**src/rtl/minitb_ahb_arbiter.sv**
```systemverilog
`default_nettype none
// ===========================================================================
// Module  : minitb_ahb_arbiter
// Purpose : Shares one AHB-lite master port between NUM_REQ single-beat
//           requesters; round-robin by default, fixed priority when
//           MINITB_AHB_ARB_FIXED_PRIO_EN is defined.
// Revision: 1.0 - initial release
// ===========================================================================
module minitb_ahb_arbiter #(
  parameter int NUM_REQ   = 2,
  parameter int addrWidth = 8,
  parameter int dataWidth = 32
) (
  input  logic                         hclk,
  input  logic                         hresetn,
  input  logic [NUM_REQ-1:0]           req,
  input  logic [NUM_REQ*addrWidth-1:0] req_addr,
  input  logic [NUM_REQ-1:0]           req_write,
  input  logic [NUM_REQ*dataWidth-1:0] req_wdata,
  output logic [NUM_REQ-1:0]           ack,
  output logic [dataWidth-1:0]         rsp_rdata,
  output logic [NUM_REQ-1:0]           grant,
  output logic [1:0]                   htrans,
  output logic [addrWidth-1:0]         haddr,
  output logic                         hwrite,
  output logic [dataWidth-1:0]         hwdata,
  input  logic                         hready,
  input  logic [dataWidth-1:0]         hrdata
);

  localparam int IDXW = (NUM_REQ > 1) ? $clog2(NUM_REQ) : 1;
  localparam logic [1:0] HTRANS_IDLE   = 2'b00;
  localparam logic [1:0] HTRANS_NONSEQ = 2'b10;

  typedef enum logic [1:0] {
    S_IDLE = 2'd0,
    S_ADDR = 2'd1,
    S_DATA = 2'd2
  } state_t;

  state_t               state_q, state_d;
  logic [IDXW-1:0]      last_q, last_d;
  logic [NUM_REQ-1:0]   grant_q, grant_d;
  logic [NUM_REQ-1:0]   ack_q, ack_d;
  logic [dataWidth-1:0] rdata_q, rdata_d;
  logic [1:0]           htrans_q, htrans_d;
  logic [addrWidth-1:0] haddr_q, haddr_d;
  logic                 hwrite_q, hwrite_d;
  logic [dataWidth-1:0] hwdata_q, hwdata_d;
  logic [dataWidth-1:0] wdata_q, wdata_d;

  logic [IDXW-1:0]      win_idx;
  logic                 win_found;
  logic [addrWidth-1:0] win_addr;
  logic                 win_write;
  logic [dataWidth-1:0] win_wdata;
  logic [NUM_REQ-1:0]   win_onehot;
  logic [NUM_REQ-1:0]   owner_onehot;

`ifdef MINITB_AHB_ARB_FIXED_PRIO_EN
  always_comb begin
    win_idx   = '0;
    win_found = 1'b0;
    for (int k = NUM_REQ - 1; k >= 0; k--) begin
      if (req[k]) begin
        win_idx   = IDXW'(k);
        win_found = 1'b1;
      end
    end
  end
`else
  logic [IDXW-1:0] cand;

  // Walk the search order backwards so the nearest requester after last_q wins.
  always_comb begin
    win_idx   = '0;
    win_found = 1'b0;
    cand      = '0;
    for (int k = NUM_REQ; k >= 1; k--) begin
      cand = IDXW'((int'(last_q) + k) % NUM_REQ);
      if (req[cand]) begin
        win_idx   = cand;
        win_found = 1'b1;
      end
    end
  end
`endif

  always_comb begin
    win_addr     = '0;
    win_write    = 1'b0;
    win_wdata    = '0;
    win_onehot   = '0;
    owner_onehot = '0;
    for (int k = 0; k < NUM_REQ; k++) begin
      if (win_idx == IDXW'(k)) begin
        win_addr      = req_addr[k*addrWidth +: addrWidth];
        win_write     = req_write[k];
        win_wdata     = req_wdata[k*dataWidth +: dataWidth];
        win_onehot[k] = 1'b1;
      end
      if (last_q == IDXW'(k)) begin
        owner_onehot[k] = 1'b1;
      end
    end
  end

  always_comb begin
    state_d  = state_q;
    last_d   = last_q;
    grant_d  = grant_q;
    ack_d    = '0;
    rdata_d  = rdata_q;
    htrans_d = htrans_q;
    haddr_d  = haddr_q;
    hwrite_d = hwrite_q;
    hwdata_d = hwdata_q;
    wdata_d  = wdata_q;
    case (state_q)
      S_IDLE: begin
        // No arbitration while ack is out: the finished requester is still dropping req.
        if (win_found && (ack_q == '0)) begin
          state_d  = S_ADDR;
          last_d   = win_idx;
          grant_d  = win_onehot;
          haddr_d  = win_addr;
          hwrite_d = win_write;
          wdata_d  = win_wdata;
          htrans_d = HTRANS_NONSEQ;
        end
      end
      S_ADDR: begin
        if (hready) begin
          htrans_d = HTRANS_IDLE;
          if (hwrite_q) begin
            hwdata_d = wdata_q;
          end
          state_d = S_DATA;
        end
      end
      S_DATA: begin
        if (hready) begin
          ack_d = owner_onehot;
          if (!hwrite_q) begin
            rdata_d = hrdata;
          end
          grant_d = '0;
          state_d = S_IDLE;
        end
      end
      default: state_d = S_IDLE;
    endcase
  end

  always_ff @(posedge hclk) begin
    if (!hresetn) begin
      state_q  <= S_IDLE;
      last_q   <= IDXW'(NUM_REQ - 1);
      grant_q  <= '0;
      ack_q    <= '0;
      rdata_q  <= '0;
      htrans_q <= HTRANS_IDLE;
      haddr_q  <= '0;
      hwrite_q <= 1'b0;
      hwdata_q <= '0;
      wdata_q  <= '0;
    end else begin
      state_q  <= state_d;
      last_q   <= last_d;
      grant_q  <= grant_d;
      ack_q    <= ack_d;
      rdata_q  <= rdata_d;
      htrans_q <= htrans_d;
      haddr_q  <= haddr_d;
      hwrite_q <= hwrite_d;
      hwdata_q <= hwdata_d;
      wdata_q  <= wdata_d;
    end
  end

  assign ack       = ack_q;
  assign rsp_rdata = rdata_q;
  assign grant     = grant_q;
  assign htrans    = htrans_q;
  assign haddr     = haddr_q;
  assign hwrite    = hwrite_q;
  assign hwdata    = hwdata_q;

endmodule
`default_nettype wire

```
**config.mk**
```make
export PLATFORM = asap7
export DESIGN_NAME = minitb_ahb_arbiter
export DESIGN_NICKNAME = d
export VERILOG_FILES = /design/src/rtl/minitb_ahb_arbiter.sv
export SDC_FILE = /design/constraint.sdc
export NUM_CORES = 1
export LEC_CHECK = 0
export BUFFER_PORTS_ARGS = -buffer_cell BUFx4_ASAP7_75t_R
export CAP_MARGIN = 40
export CORE_MARGIN = 1
export CORE_UTILIZATION = 28
export CORNER = TC
export DETAILED_ROUTE_END_ITERATION = 8
export GPL_TIMING_DRIVEN = 0
export HOLD_SLACK_MARGIN = 3.0
export PLACE_DENSITY_LB_ADDON = 0.1
export SYNTH_ARGS = -nofsm -noshare
export SYNTH_HDL_FRONTEND = slang
export SYNTH_SLANG_ARGS = --single-unit
```
**constraint.sdc**
```tcl
# times in ps, capacitances in fF
create_clock -name hclk -period 310 [get_ports hclk]
set_input_delay 46.5 -clock hclk [delete_from_list [all_inputs] [get_ports hclk]]
set_output_delay 46.5 -clock hclk [all_outputs]
set_load 0.5 [all_outputs]
```
[Word level (Yosys, flattened, before mapping)]
Cells that the tools add are included.
Word-level totals
  flip-flop bits (word level): 114
  bits of input ports: 119
  word-level logic and storage cells: 55
  output and inout port bits: 79
Cells by class
  muxes and demuxes: 23
  magnitude comparators: 2
  equality and inequality tests: 5
  $add $sub $neg: 2
  bitwise operators: 1
  reduce and logical (&&, ||, !) cells: 12
Operators with widths (count)
  2-to-1 mux 32 bit: 1
  AND reduction 3 bit: 6
  2-to-1 mux 1 bit: 13
  2-to-1 mux 2 bit: 5
  2-to-1 mux 8 bit: 1
  one-hot mux 2 bit (2 select lines): 2
  != test 2 bit, second input constant: 3
  one-hot mux 2 bit (3 select lines): 1
  logical NOT 2 bit: 2
  < comparator 1 x 2 -> 1 bit, second input constant: 2
  nonzero test 2 bit: 2
  adder 1 bit, second input constant: 2
  equality test 2 x 1 -> 1 bit, second input constant: 1
  equality test 2 bit, second input constant: 1
  AND reduction 2 bit: 1
  logical AND 1 bit: 1
  NOT 1 bit: 1

[Longest topological paths before layout]
Gate-level depths: netlist of run 1.
  word-level depth: 8
  mapped depth: 6
  gate-level depth less buffers: 4

[Worst setup path after synthesis of run 1]
OpenSTA, ideal clock, no wires.
  path type: register to register
  start: register state_q[1]
  end: register hwdata_q[25] (netlist: hwdata[25])
  period minus slack after synthesis: 228.4 ps
  slack: 81.6 ps
  path buffers: 2
  arrival time: 208.3 ps
  setup time: 20.1 ps
  cell stages (with the launch flop): 7
  required time: 289.9 ps
  path through: DFFHQNx1 INVx1 OR4x1 BUFx6f BUFx3 NAND2x1 OA211x2
Between the ends
  word-level cells in the longest chain between the ends: 2
Ends and longest elaborated chain
  start: declaration: line 41  | state_t state_q, state_d;
  start signal: assignment: line 168  | state_q <= state_d;
  equality test 2 x 1 -> 1 bit: line 119  | case (state_q)
  AND reduction 3 bit (no source line)
  end signal: assignment: line 176  | hwdata_q <= hwdata_d;
  end: declaration: line 49  | logic [dataWidth-1:0] hwdata_q, hwdata_d;
No other way between the ends.
A chain may end at the register's enable or synchronous reset.

[Final worst setup path of run 1]
  start: register state_q[1]
  end: register rdata_q[21] (netlist: rsp_rdata[21])
Between the ends
  word-level cells in the longest chain between the ends: 2
Ends and longest elaborated chain
  equality test 2 bit: line 119
  AND reduction 3 bit (no source line)
  end signal: assignment: line 172  | rdata_q <= rdata_d;
  end: declaration: line 45  | logic [dataWidth-1:0] rdata_q, rdata_d;
No other way between the ends.

==> results summary, run 1 <==
The flow ran to the end, and the final reports show no timing, DRC or antenna violations. The via count of the first global-routing pass came to 5754. The fraction of synthesized cell area in xor and xnor cells came out at 0%.

The biggest area contributor in the post-synthesis netlist is DFFHQNx1_ASAP7_75t_R. The post-cts resize count came out at 0. Static timing analysis puts the maximum clock frequency at just over 4 GHz.

The number of hold buffers added after cts is 0. The required time of the critical path is around 380 ps. After the last flow step, the layout net total stands at 924. The number of cells on the worst reg-to-reg path is 5. The instance count of the mapped netlist is just under 600. Leaving out fill and tap cells, the most frequent cells in the layout are BUFx4_ASAP7_75t_R (196), INVx1_ASAP7_75t_R (115), DFFHQNx1_ASAP7_75t_R (113), OA21x2_ASAP7_75t_R (88), OA211x2_ASAP7_75t_R (65).

The die is around 18 um tall. The sum of negative setup slack is 0 ps. The average cell area after synthesis is about 0.12 um^2. In this run the power spent charging and discharging nets is about 280 uW. Combinational logic is responsible for around a fifth of the overall power.

The number of cells on the worst hold path came out at 3. The post-layout minimum cycle time is 247 ps. Across the VDD grid, the largest voltage drop is ~0.0031 V. The worst hold path belongs to the class in -> reg.

The first-iteration detailed-routing DRC count came out at 63. The number of distinct standard cells referenced by the synthesized netlist is 21. The number of standard cells in the final layout excluding fillers is between 900 and 1000. The number of remaining DRC errors is 0.

The routability congestion estimate from global placement came out at 0.529. The reg-to-reg setup timing slack came out at around 63 ps. The synthesized-area fraction occupied by adder cells is 0%. The worst register-to-register path begins at state_q[1]. The routed length per instance came out at approximately 2.1 um. Internal power comes to approximately 940 uW.

The maximum cell stage delay along the critical path is around 64 ps. For this run, the number of Yosys warnings is 1. The worst setup path is captured at a flip-flop. The area share of and/or/nand/nor cells after synthesis is approximately 14%.

The flip-flop and latch count after synthesis is roughly 110. The share of final-layout standard cells stronger than drive strength 1 came out at between 60% and 70%. The number of levels the H-tree was split into is 4.

Of the total power, registers draw between 40% and 50%. The end point of the most critical hold path is wdata_q[5]. The highest metal layer carrying signal wires in the routed design is M5. Setup violations remaining at the end of the flow were counted as 0. The remaining antenna violation count after routing is 0. The count of final hold-check violations is 0. For this configuration, the core starts out at a cell density of around 28%. The nature of the critical path startpoint is a flip-flop. The first global-routing pass estimated just under 3000 um of wire.

The maximum clock path buffer count is 2. The per-cell via count in the routed design came out at between 6 and 7. The clock slew seen by the registers of the worst setup and hold paths came out at roughly 15 ps. The slew at the pin with the worst max-slew slack is approximately 60 ps. The worst endpoint data arrival time is approximately 320 ps.

The worst setup path is of the reg -> reg kind. Walking the worst path, the cells encountered are INVx1 > AND3x1 > AND2x2 > BUFx2 > OA211x2. Counting every net in the synthesized netlist gives slightly above 700. The area of the mapped netlist is ~73 um^2. The number of sinks driven by the clock tree came out at between 100 and 150. The master of the slowest instance on the critical path is DFFHQNx1_ASAP7_75t_R. Entering global routing, the biggest net connects 17 pins. TritonCTS built the clock tree. In this run the worst path has a maximum fanout of 10.

The hold slack came out at 12.8 ps. The final-layout fill cell count is 1305. The total buffers and inverters traversed by the critical path came out at 2. Summing over every cut layer, the via total after detailed routing is between 5000 and 6000. The width of the chip is between 15 and 20 um. The worst-case headroom to the max-slew limit came out at between 80% and 90%. The worst hold path begins at req_wdata[37].

Global routing consumed, over all layers together, around 7.3% of the routing resources. The number of pins with negative max-slew slack in the final report is 0. The count of buffers added by post-CTS timing repair for setup is 0. After detailed routing, the wire length on M2 is ~780 um. The share of total power dissipated in the clock network is approximately two fifths. The cell area power density came out at 12100 mW/mm^2. The detailed-routing iteration count for the pre-antenna-repair pass came out at 3. The initialized floorplan defines around 60 standard-cell rows.

The number of placed I/O pins came out at between 150 and 200. The critical path's top delay family is simple AND/OR/NAND/NOR gates. The synthesized-area fraction occupied by ao, oa, aoi and oai cells came out at around 28%. The area fraction of the dominant cell type after synthesis came out at a little under half. The library cell used most frequently in the layout, excluding fill and tap cells, is BUFx4_ASAP7_75t_R. The clock tree root driver cell is BUFx4_ASAP7_75t_R. The net switching share of the total power came out at 22.9%. Counting the buffers created by CTS gives 17. After synthesis, the cell types taking the most area are DFFHQNx1_ASAP7_75t_R (45%), OA21x2_ASAP7_75t_R (12%), OA211x2_ASAP7_75t_R (10%).

The total of max-cap violations is 0. From synthesis to final layout, the design area changed by 38.9%. Clock skew on the completed layout was measured at between 4 and 5 ps. The sum of routed wire length over all layers came out at between 1500 and 2000 um. The worst register-to-register path ends at rsp_rdata[21]. The fraction of the yosys area taken by sequential cells came out at a little under half. The dominant combinational cell family by area after synthesis is compound AO/OA/AOI/OAI gates. The number of antenna diodes in the final layout is 0. The analysis attributes to cell leakage a power of about 0.11 uW. The placeable core region is approximately 260 um^2. The total grt overflow is 0.

Summed over all nets, wire length on M4 after detailed routing comes to 148 um. The full die area is 329 um^2. The M3 wirelength from detailed routing came out at ~870 um.

The number of placed instances with taps included came out at ~900. Setup repair after global routing left no endpoint under its margin. After legalization and detailed placement, the total HPWL measured 1490 um. The insertion delay of the later-clocked pin in the worst-skew pair came out at 83 ps. The count of buffers from port buffering came out at between 150 and 200. The portion of the clock cycle consumed by the worst path in the final layout came out at between 70 and 80%.
## power groups by stage
stage | sequential (uW) | combinational [uW] | clock (uW)
6_report | 494 | 235 | 494
4_1_cts | 495 | 238 | 501
2_1_floorplan | 506 | 152 | 0
3_5_place_dp | 507 | 237 | 0
5_1_grt | 495 | 248 | 516
3_3_place_gp | 507 | 236 | 0
## kinds of logic after synthesis
logic type,after synthesis
AOI/OAI and AO/OA,198
other,1
DFF,113
buffers and inverters,159
and+or+nand+nor,120
## layout make-up
type,count,area (um^2),share of cell area [%]
sequential,113,33.0,32.5
multi-input combinational,318,31.2,30.8
timing repair buffer,195,19.9,19.7
inverter,116,5.10,5.04
clock buffer,27,4.88,4.82
buffer,43,3.65,3.60
tap,118,3.44,3.40
clock inverter,2,0.146,0.144
tie,1,0.0437,0.0432
## worst max path at each step
stage	slack, ps	from	endpoint	cells past startpoint
2_1_floorplan	82	state_q[1]	hwdata[25]	6
3_3_place_gp	57	hready	hwdata[29]	7
3_5_place_dp	57	hready	hwdata[30]	7
4_1_cts	61	state_q[1]	hwdata[30]	6
5_1_grt	53	state_q[1]	wdata_q[16]	6
6_report	63	state_q[1]	rsp_rdata[21]	5
## synth_stat cells
cell type,count
BUFx3_ASAP7_75t_R,4
BUFx2_ASAP7_75t_R,32
TIELOx1_ASAP7_75t_R,1
OAI21x1_ASAP7_75t_R,2
NAND2x1_ASAP7_75t_R,35
INVx3_ASAP7_75t_R,1
INVx1_ASAP7_75t_R,115
AOI21x1_ASAP7_75t_R,2
AND4x1_ASAP7_75t_R,1
DFFHQNx1_ASAP7_75t_R,113
BUFx4f_ASAP7_75t_R,2
BUFx6f_ASAP7_75t_R,5
OR3x1_ASAP7_75t_R,2
OA211x2_ASAP7_75t_R,65
AND3x1_ASAP7_75t_R,6
OR4x1_ASAP7_75t_R,2
NOR2x1_ASAP7_75t_R,1
OR2x2_ASAP7_75t_R,32
AND2x2_ASAP7_75t_R,41
OA21x2_ASAP7_75t_R,88
AO21x1_ASAP7_75t_R,41
## registers in the layout, summed over array words and instances, names as in the netlist
signal	count
wdata_q	32
last_q	1
state_q	2
grant	2
rsp_rdata	32
htrans	1
haddr	8
hwrite	1
ack	2
hwdata	32
## worst reg2reg max path: stages, from the launching register on
cell and delay [ps]:
DFFHQNx1_ASAP7_75t_R 64, INVx1_ASAP7_75t_R 25, AND3x1_ASAP7_75t_R 41, AND2x2_ASAP7_75t_R 35, BUFx2_ASAP7_75t_R 36, OA211x2_ASAP7_75t_R 33
## per-stage QoR
stage | utilization [%] | setup slack (ps) | power (uW) | cell area, um^2
6_report | 39.5 | 62.6 | 1220 | 101
3_5_place_dp | 37.5 | 56.9 | 743 | 96.2
2_1_floorplan | - | 81.6 | 658 | 72.9
5_1_grt | 39.5 | 53.1 | 1260 | 101
4_1_cts | 39.5 | 61.3 | 1230 | 101
3_3_place_gp | 37.5 | 57.3 | 742 | 96.2
## layer usage
| metal | vias to the layer above | global-route usage (%) |
|---|---|---|
| M7 | - | 0 |
| M6 | 0 | 0 |
| M5 | 0 | 3.31 |
| M4 | 135 | 3.06 |
| M3 | 302 | 13.5 |
| M2 | 2908 | 15.9 |
| M1 | 2325 | - |
(Power assumes the default switching activity.)
==> inputs of run 2 (changes only) <==
--- a/config.mk
+++ b/config.mk
@@ -5,6 +5,7 @@
 export SDC_FILE = /design/constraint.sdc
 export NUM_CORES = 1
 export LEC_CHECK = 0
+export ABC_AREA = 1
 export BUFFER_PORTS_ARGS = -buffer_cell BUFx4_ASAP7_75t_R
 export CAP_MARGIN = 40
 export CORE_MARGIN = 1
==> constraint.sdc (replaced) <==
# times in ps, capacitances in fF
create_clock -name hclk -period 225 [get_ports hclk]
set_input_delay 33.75 -clock hclk [delete_from_list [all_inputs] [get_ports hclk]]
set_output_delay 33.75 -clock hclk [all_outputs]
set_load 0.5 [all_outputs]
==> results summary, run 2 <==
After routing, the total negative slack on setup checks comes to -612 ps. Data arrives at the worst endpoint at a little over 300 ps. The insertion delay of the later-clocked pin in the worst-skew pair came out at ~86 ps. The via count of the first global-routing pass came out at about 7700. The count of antenna diodes in the layout is 0. Across every metal layer, demand over resource in global routing totals 7.81%. The leakage power of the design came out at approximately 0.15 uW.

Counting I/O delays and the setup requirement, the final critical path takes 238 ps. The routed length per instance came out at slightly below 2 um. The instance count of the mapped netlist is between 800 and 900.

The net total in the final layout is ~1300. The average cell area after synthesis came out at ~0.12 um^2. The total overflow left after global routing is 0. The total of max-cap violations came out at 0. For this run, the number of standard cells in the final layout without fillers is ~1400. The capturing element type of the critical path is a flip-flop.

The net switching share of the total power is ~28%. Timing would allow up to around 4.2 GHz. The width of the chip is about 20 um. The worst-case headroom to the max-slew limit is about 76%.

The flip-flop and latch count after synthesis is 113. Hold timing on the final database bottoms out at a slack of 7.20 ps. The first-pass GRT wire length came out at 4000 um.

The type of the worst setup path is reg -> reg. The top cell types in the final layout, fill and taps aside, are BUFx4_ASAP7_75t_R (193), INVx1_ASAP7_75t_R (192), BUFx2_ASAP7_75t_R (169), AOI21x1_ASAP7_75t_R (118), DFFHQNx1_ASAP7_75t_R (113). Among the stages of the critical path, the cell type that occurs most often is BUFx6f_ASAP7_75t_R.

The worst register-to-register path begins at hwrite. The dominant synthesized flop cell is DFFHQNx1_ASAP7_75t_R. The number of logic stages on the critical path including buffering is 6. In this run the worst hold path is classified as in -> reg. The critical path's top delay family is buffers and inverters. TritonCTS built the clock tree. The capturing point of the worst reg2reg path is hwdata[18]. The master of the slowest instance on the critical path is DFFHQNx1_ASAP7_75t_R.

The HPWL after detailed placement came out at around 1900 um. The detailed-route via count came out at around 7800. The total buffers and inverters traversed by the critical path came out at 3.

The number of cells on the worst reg-to-reg path is 6. The reg-to-reg setup timing slack is -13 ps. The fraction of the yosys area taken by sequential cells came out at 35.0%. The die height came out at ~20 um. For the pin with the worst max-slew slack, the measured transition is approximately 77 ps. Internal power comes to 1440 uW.

The combinational group share of total power is 25.5%. The count of final hold-check violations came out at 0. The worst clock skew came out at just over 5 ps. The initial utilization of the core area, before any placement, comes to ~28%. The flow ran to the end, but the final reports show violations. The commonest non-fill, non-tap cell in the layout is BUFx4_ASAP7_75t_R.

The number of buffers created by CTS came out at 17. Yosys instantiated no cell more often than INVx1_ASAP7_75t_R. The number of sinks driven by the clock tree came out at approximately 110. The number of placed I/O pins is approximately 200. The critical path goes through BUFx6f > BUFx3 > NOR2x2 > BUFx6f > AND3x1 > OA21x2. After clock tree synthesis, the clock-pin slew on the worst setup and hold paths is 16 ps. The number of pins with negative max-slew slack in the final report came out at 0. The maximum fanout encountered on the critical timing path is 8. The number of placed instances with taps included came out at roughly 1100. For the worst setup path, the data required time is between 200 and 300 ps.

The synthesized design spends more area on one cell type than any other, namely DFFHQNx1_ASAP7_75t_R. The clock share of power is around two fifths. The yosys synthesis warning count is 1. After detailed routing, the number of vias per cell comes to approximately 5.7. The minimum setup slack after placement is -23.0 ps. The cell area power density came out at roughly 14000 mW/mm^2. The portion of the clock cycle consumed by the worst path in the final layout came out at 106%. The number of placement rows is 67. The checks that failed: setup timing. Setup repair after global routing could not meet its margin everywhere. The number of remaining DRC errors is 0.

STA classifies the critical path startpoint as a flip-flop. The commonest cells after synthesis are INVx1_ASAP7_75t_R (199), AOI21x1_ASAP7_75t_R (118), DFFHQNx1_ASAP7_75t_R (113). In this run the most critical hold path is launched from hready. The routability congestion estimate from global placement came out at approximately 0.53. The net switching component of the power is approximately 550 uW. The synthesized netlist occupies a cell area of 94.0 um^2.

The count of final setup violators came out at 86. The critical path starts at hwrite. The full die area is between 400 and 500 um^2.

By area the synthesized netlist is led by DFFHQNx1_ASAP7_75t_R (35%), AOI21x1_ASAP7_75t_R (15%), OAI21x1_ASAP7_75t_R (9.4%). The synthesis-to-finish area growth is 53.5%. The timing endpoint of the critical path is hwdata[18]. Counting every net in the synthesized netlist gives 925. The post-route worst setup slack came out at -13.2 ps.

The remaining antenna violation count after routing came out at 0. The maximum cell stage delay along the critical path came out at roughly 53 ps. The count of buffers from port buffering is around 190.

The number of levels the H-tree was split into is 4. The maximum clock path buffer count is 2. The post-route netlist has 46.9% of its cells at a drive strength greater than 1. The area fraction of the dominant cell type after synthesis is 35.0%. The tree is rooted in a BUFx4_ASAP7_75t_R. The total area inside the core boundary comes to ~330 um^2. The pre-antenna-repair detailed-routing pass consisted of 4 iterations.

The maximum number of pins on one net before global-route repair is 17. The number of distinct standard cells referenced by the synthesized netlist is 21. The maximum VDD drop is about 0.0050 V. The part of the power in registers came out at between 30% and 40%.

The fraction of registers with async set or reset after synthesis came out at 0%. The first routing iteration left 82 violations. The final-layout fill cell count came out at 1795. The sum of routed wire length over all layers is 2650 um.
==> run 2: worst min-delay path by stage <==
stage / to / slack, ps / depth (start not counted)
after floorplan: rsp_rdata[0] / 45 / 2
after global placement: rsp_rdata[28] / 63 / 3
after detailed placement: last_q / 63 / 1
after CTS: state_q[0] / 5 / 4
after global routing: state_q[0] / 4 / 4
final: grant[1] / 7 / 5
==> run 2: final cells by class <==
type                            instances  area, um^2  area share (%)
Tie cell                                1      0.0437          0.0303
Inverter                              200        8.97            6.21
Clock buffer                           25        5.72            3.96
Multi-Input combinational cell        430        47.8            33.1
Timing Repair Buffer                  389        36.7            25.4
Clock inverter                          7       0.598           0.414
Sequential cell                       113        33.0            22.8
Buffer                                 62        7.71            5.34
Tap cell                              134        3.91            2.71
==> run 2: worst register-to-register path, stage delays in order (launching register included) <==
cell	delay (ps)
DFFHQNx1_ASAP7_75t_R	53
BUFx6f_ASAP7_75t_R	24
BUFx3_ASAP7_75t_R	26
NOR2x2_ASAP7_75t_R	35
BUFx6f_ASAP7_75t_R	35
AND3x1_ASAP7_75t_R	27
OA21x2_ASAP7_75t_R	23
==> run 2: routing by layer <==
layer | wire (um) | global-route usage [%] | up-vias | share of wire [%]
M7 | 0 | 0 | - | 0
M3 | 1230 | 15.0 | 316 | 47
M2 | 1110 | 17.2 | 4009 | 42
M6 | 0 | 0 | 0 | 0
M5 | 128 | 2.90 | 0 | 4.8
M4 | 173 | 3.11 | 130 | 6.5
M1 | - | - | 3309 | -
==> run 2: power by group through the flow <==
stage          combinational, uW  sequential [uW]  clock [uW]
6_report                     508              650         834
5_1_grt                      535              650         869
4_1_cts                      447              650         846
3_5_place_dp                 375              668           0
3_3_place_gp                 375              668           0
2_1_floorplan                258              667           0
==> run 2: cell families after synthesis <==
logic type      count (synthesis)  synth area share [%]
other cells                     1                0.0465
simple gates                  169                  18.4
flops                         113                  35.0
buf+inv                       262                  15.2
compound gates                261                  31.3
==> run 2: what timing repair did <==
action,CTS,global route
endpoints found under the setup margin,102,109
gates cloned,2,14
endpoints found under the hold margin,76,0
pin swaps,4,31
gates resized for setup,52,78
hold buffers,150,0
setup buffers,8,22
==> run 2: through the flow <==
stage	utilization [%]	cell area, um^2	power (uW)
final	43.7	144	1990
after global routing	43.7	144	2050
after CTS	41.8	138	1940
after detailed placement	35.7	118	1040
after global placement	35.7	118	1040
after floorplan	-	94.0	925
==> inputs of run 3 (changes only) <==
--- a/config.mk
+++ b/config.mk
@@ -6,12 +6,12 @@
 export NUM_CORES = 1
 export LEC_CHECK = 0
 export ABC_AREA = 1
-export BUFFER_PORTS_ARGS = -buffer_cell BUFx4_ASAP7_75t_R
 export CAP_MARGIN = 40
 export CORE_MARGIN = 1
 export CORE_UTILIZATION = 28
 export CORNER = TC
 export DETAILED_ROUTE_END_ITERATION = 8
+export DONT_BUFFER_PORTS = 1
 export GPL_TIMING_DRIVEN = 0
 export HOLD_SLACK_MARGIN = 3.0
 export PLACE_DENSITY_LB_ADDON = 0.1
==> results summary, run 3 (synthesis results as in run 2) <==
The internal power is 1350 uW. The portion of the clock cycle consumed by the worst path in the final layout came out at 100%. The tightest min-delay check is of the in -> reg type. The maximum number of pins on one net before global-route repair came out at 17. In the final design database the tool counted approximately 1300 nets. roughly 200 I/O pins were placed.

The routed design has roughly 2700 um of wire. The M3 wirelength from detailed routing is 1280 um. The net switching component of the power came out at 540 uW. The starting density of the core is between 20% and 30%. Per report_power, the clock group accounts for approximately 41% of the total. The share of final-layout standard cells stronger than drive strength 1 is between 40% and 50%.

The remaining antenna violation count after routing is 0. The worst-case headroom to the max-slew limit is between 70% and 80%. The run finished, with violations left. Setup violations remaining at the end of the flow were counted as 1. The later pin in the worst-skew pair is clocked with a latency of approximately 85 ps.

The total routing resource utilization after global routing came out at 7.46%. The number of buffers created by CTS is 17. TritonCTS built the clock tree. The maximum clock path buffer count is 2. Setup repair after global routing could not meet its margin everywhere.

The slew at the pin with the worst max-slew slack is between 70 and 80 ps. Adding up every negative setup slack in the final design gives -0.646 ps. The synthesis-to-finish area growth came out at 42.3%. The first global-routing pass estimated about 3800 um of wire. The number of pins with negative max-slew slack in the final report came out at 0. Counting I/O delays and the setup requirement, the final critical path takes around 230 ps.

The worst clock skew is 5.47 ps. STA classifies the critical path startpoint as a flip-flop. The count of antenna diodes in the layout is 0.

The most critical setup path has its startpoint at hwrite. Buffers placed on the I/O ports in this run total 0. The combinational group share of total power came out at approximately a quarter.

The slowest stage of the critical path is the DFFHQNx1_ASAP7_75t_R cell. The worst endpoint data arrival time came out at around 190 ps. CTS placed an instance of BUFx4_ASAP7_75t_R at the clock tree root.

The maximum fanout encountered on the critical timing path is 5. The cell area after layout is between 100 and 150 um^2. For this block, the initial DRC count from the detailed router was 55.

The per-cell via count in the routed design is slightly below 6. Summing all placed instances gives a cell area of between 90 and 100 um^2. The number of sinks driven by the clock tree came out at 113.

The clock slew seen by the registers of the worst setup and hold paths is between 10 and 15 ps. The worst hold path passes through 6 cells. The critical path contains buffers and inverters numbering 3 combined. The full die area is around 410 um^2. The routed length on M2 is 1020 um. Setup slack on the critical path of the routed design comes to -0.646 ps. The required time of the critical path came out at around 190 ps. The number of placement rows is 67.

Summing over every cut layer, the via total after detailed routing is 7814. The beginning of the worst register-to-register path is state_q[0]. In this run the most critical hold path is launched from req_wdata[1]. The routability congestion estimate from global placement is slightly below 0.6. The count of final hold-check violations is 0. The HPWL after detailed placement is 1830 um. Counting cells, the worst reg-to-reg path comes to 7.

The part of the power in registers came out at roughly a third. The critical path in this run is classified as reg -> out. The die is approximately 20 um wide.

Walking the worst path, the cells encountered are BUFx6f > INVx8 > BUFx12f. Detailed routing placed a total of ~210 um of wire on M4. The number of levels the H-tree was split into is 4. The die height came out at just over 20 um. In the layout the commonest cells are BUFx2_ASAP7_75t_R (338), INVx1_ASAP7_75t_R (196), AOI21x1_ASAP7_75t_R (118), DFFHQNx1_ASAP7_75t_R (113), OAI21x1_ASAP7_75t_R (76).

Across the VDD grid, the largest voltage drop is roughly 0.0054 V. The worst setup path is captured at a primary output. The total grt overflow came out at 0. The via count of the first global-routing pass is roughly 7200. The placeable core region is 330 um^2. The cell area power density is 14100 mW/mm^2.

The number of remaining DRC errors came out at 0. The routed length per instance is a little over 2 um. The leakage power of the design is approximately 0.12 uW. The maximum operating frequency came out at between 4 and 5 GHz. The final reports fail on setup timing. The critical path crosses 3 cells after its start point. The net switching share of the total power is between 20% and 30%. For this run, the slowest stage of the critical path takes 52 ps. Before antenna repair, the detailed router went through 3 iterations.

The library cell used most frequently in the layout, excluding fill and tap cells, is BUFx2_ASAP7_75t_R. The critical path's top delay family is flip-flops. The total of max-cap violations came out at 0.
run 3: cell count changes in the layout (fill, tap and decap cells not counted), sizes merged:
cell / previous run / this run
BUF: 476 / 431
INV: 207 / 204
run 3: tightest hold or removal path, stage by stage:
cell	delay (ps)
BUFx2_ASAP7_75t_R	16
INVx1_ASAP7_75t_R	7
BUFx2_ASAP7_75t_R	17
AOI21x1_ASAP7_75t_R	8
OAI21x1_ASAP7_75t_R	12
AOI21x1_ASAP7_75t_R	8
run 3: layout make-up:
| type | count | area [um^2] |
|---|---|---|
| buffer | 62 | 7.45 |
| clock buffer | 28 | 5.47 |
| clock inverter | 4 | 0.321 |
| fill | 1598 | 196 |
| inverter | 200 | 8.89 |
| multi-input combinational | 430 | 48.9 |
| sequential | 113 | 33.0 |
| tap | 134 | 3.91 |
| tie | 1 | 0.0437 |
| timing repair buffer | 341 | 25.9 |
run 3: worst paths after layout:
| path | end | slack [ps] |
|---|---|---|
| setup / recovery | hwrite | -0.6 |
| hold / removal | wdata_q[1] | 6 |
| setup reg to reg | wdata_q[4] | 5 |
| hold reg to reg | rsp_rdata[12] | 65 |
run 3: what timing repair did:
action	CTS	global route
endpoints found under the hold margin	93	60
endpoints found under the setup margin	103	101
setup buffers	10	12
gates resized for setup	36	61
pin swaps	2	8
hold buffers	197	117
gates cloned	1	4
run 3: stage by stage:
| stage | cells | worst slack, ps | utilization [%] | power (uW) | hold slack, ps |
|---|---|---|---|---|---|
| detailed placement | 940 | -23.5 | 29.7 | 968 | 46.5 |
| global route | 1313 | -13.3 | 40.5 | 1950 | 2.55 |
| global placement | 940 | -23.4 | 29.7 | 966 | 46.1 |
| finish | 1313 | -0.646 | 40.5 | 1890 | 5.89 |
| floorplan | 806 | 2.91 | - | 925 | 45.3 |
| CTS | 1180 | -5.19 | 36.4 | 1810 | -28.4 |
run 3: power groups by stage:
| stage | Sequential [uW] | Clock [uW] | Combinational [uW] |
|---|---|---|---|
| 6_report | 651 | 767 | 472 |
| 5_1_grt | 650 | 802 | 498 |
| 4_1_cts | 651 | 782 | 379 |
| 3_5_place_dp | 668 | 0 | 300 |
| 3_3_place_gp | 668 | 0 | 298 |
| 2_1_floorplan | 667 | 0 | 258 |
run 3: layer usage:
layer | vias to the layer above | track usage (%) | part of all wire (%)
M7 | - | 0 | 0
M6 | 0 | 0 | 0
M5 | 0 | 3.11 | 5.9
M4 | 128 | 3.39 | 7.7
M3 | 382 | 14.5 | 48
M2 | 4091 | 15.6 | 38
M1 | 3213 | - | -
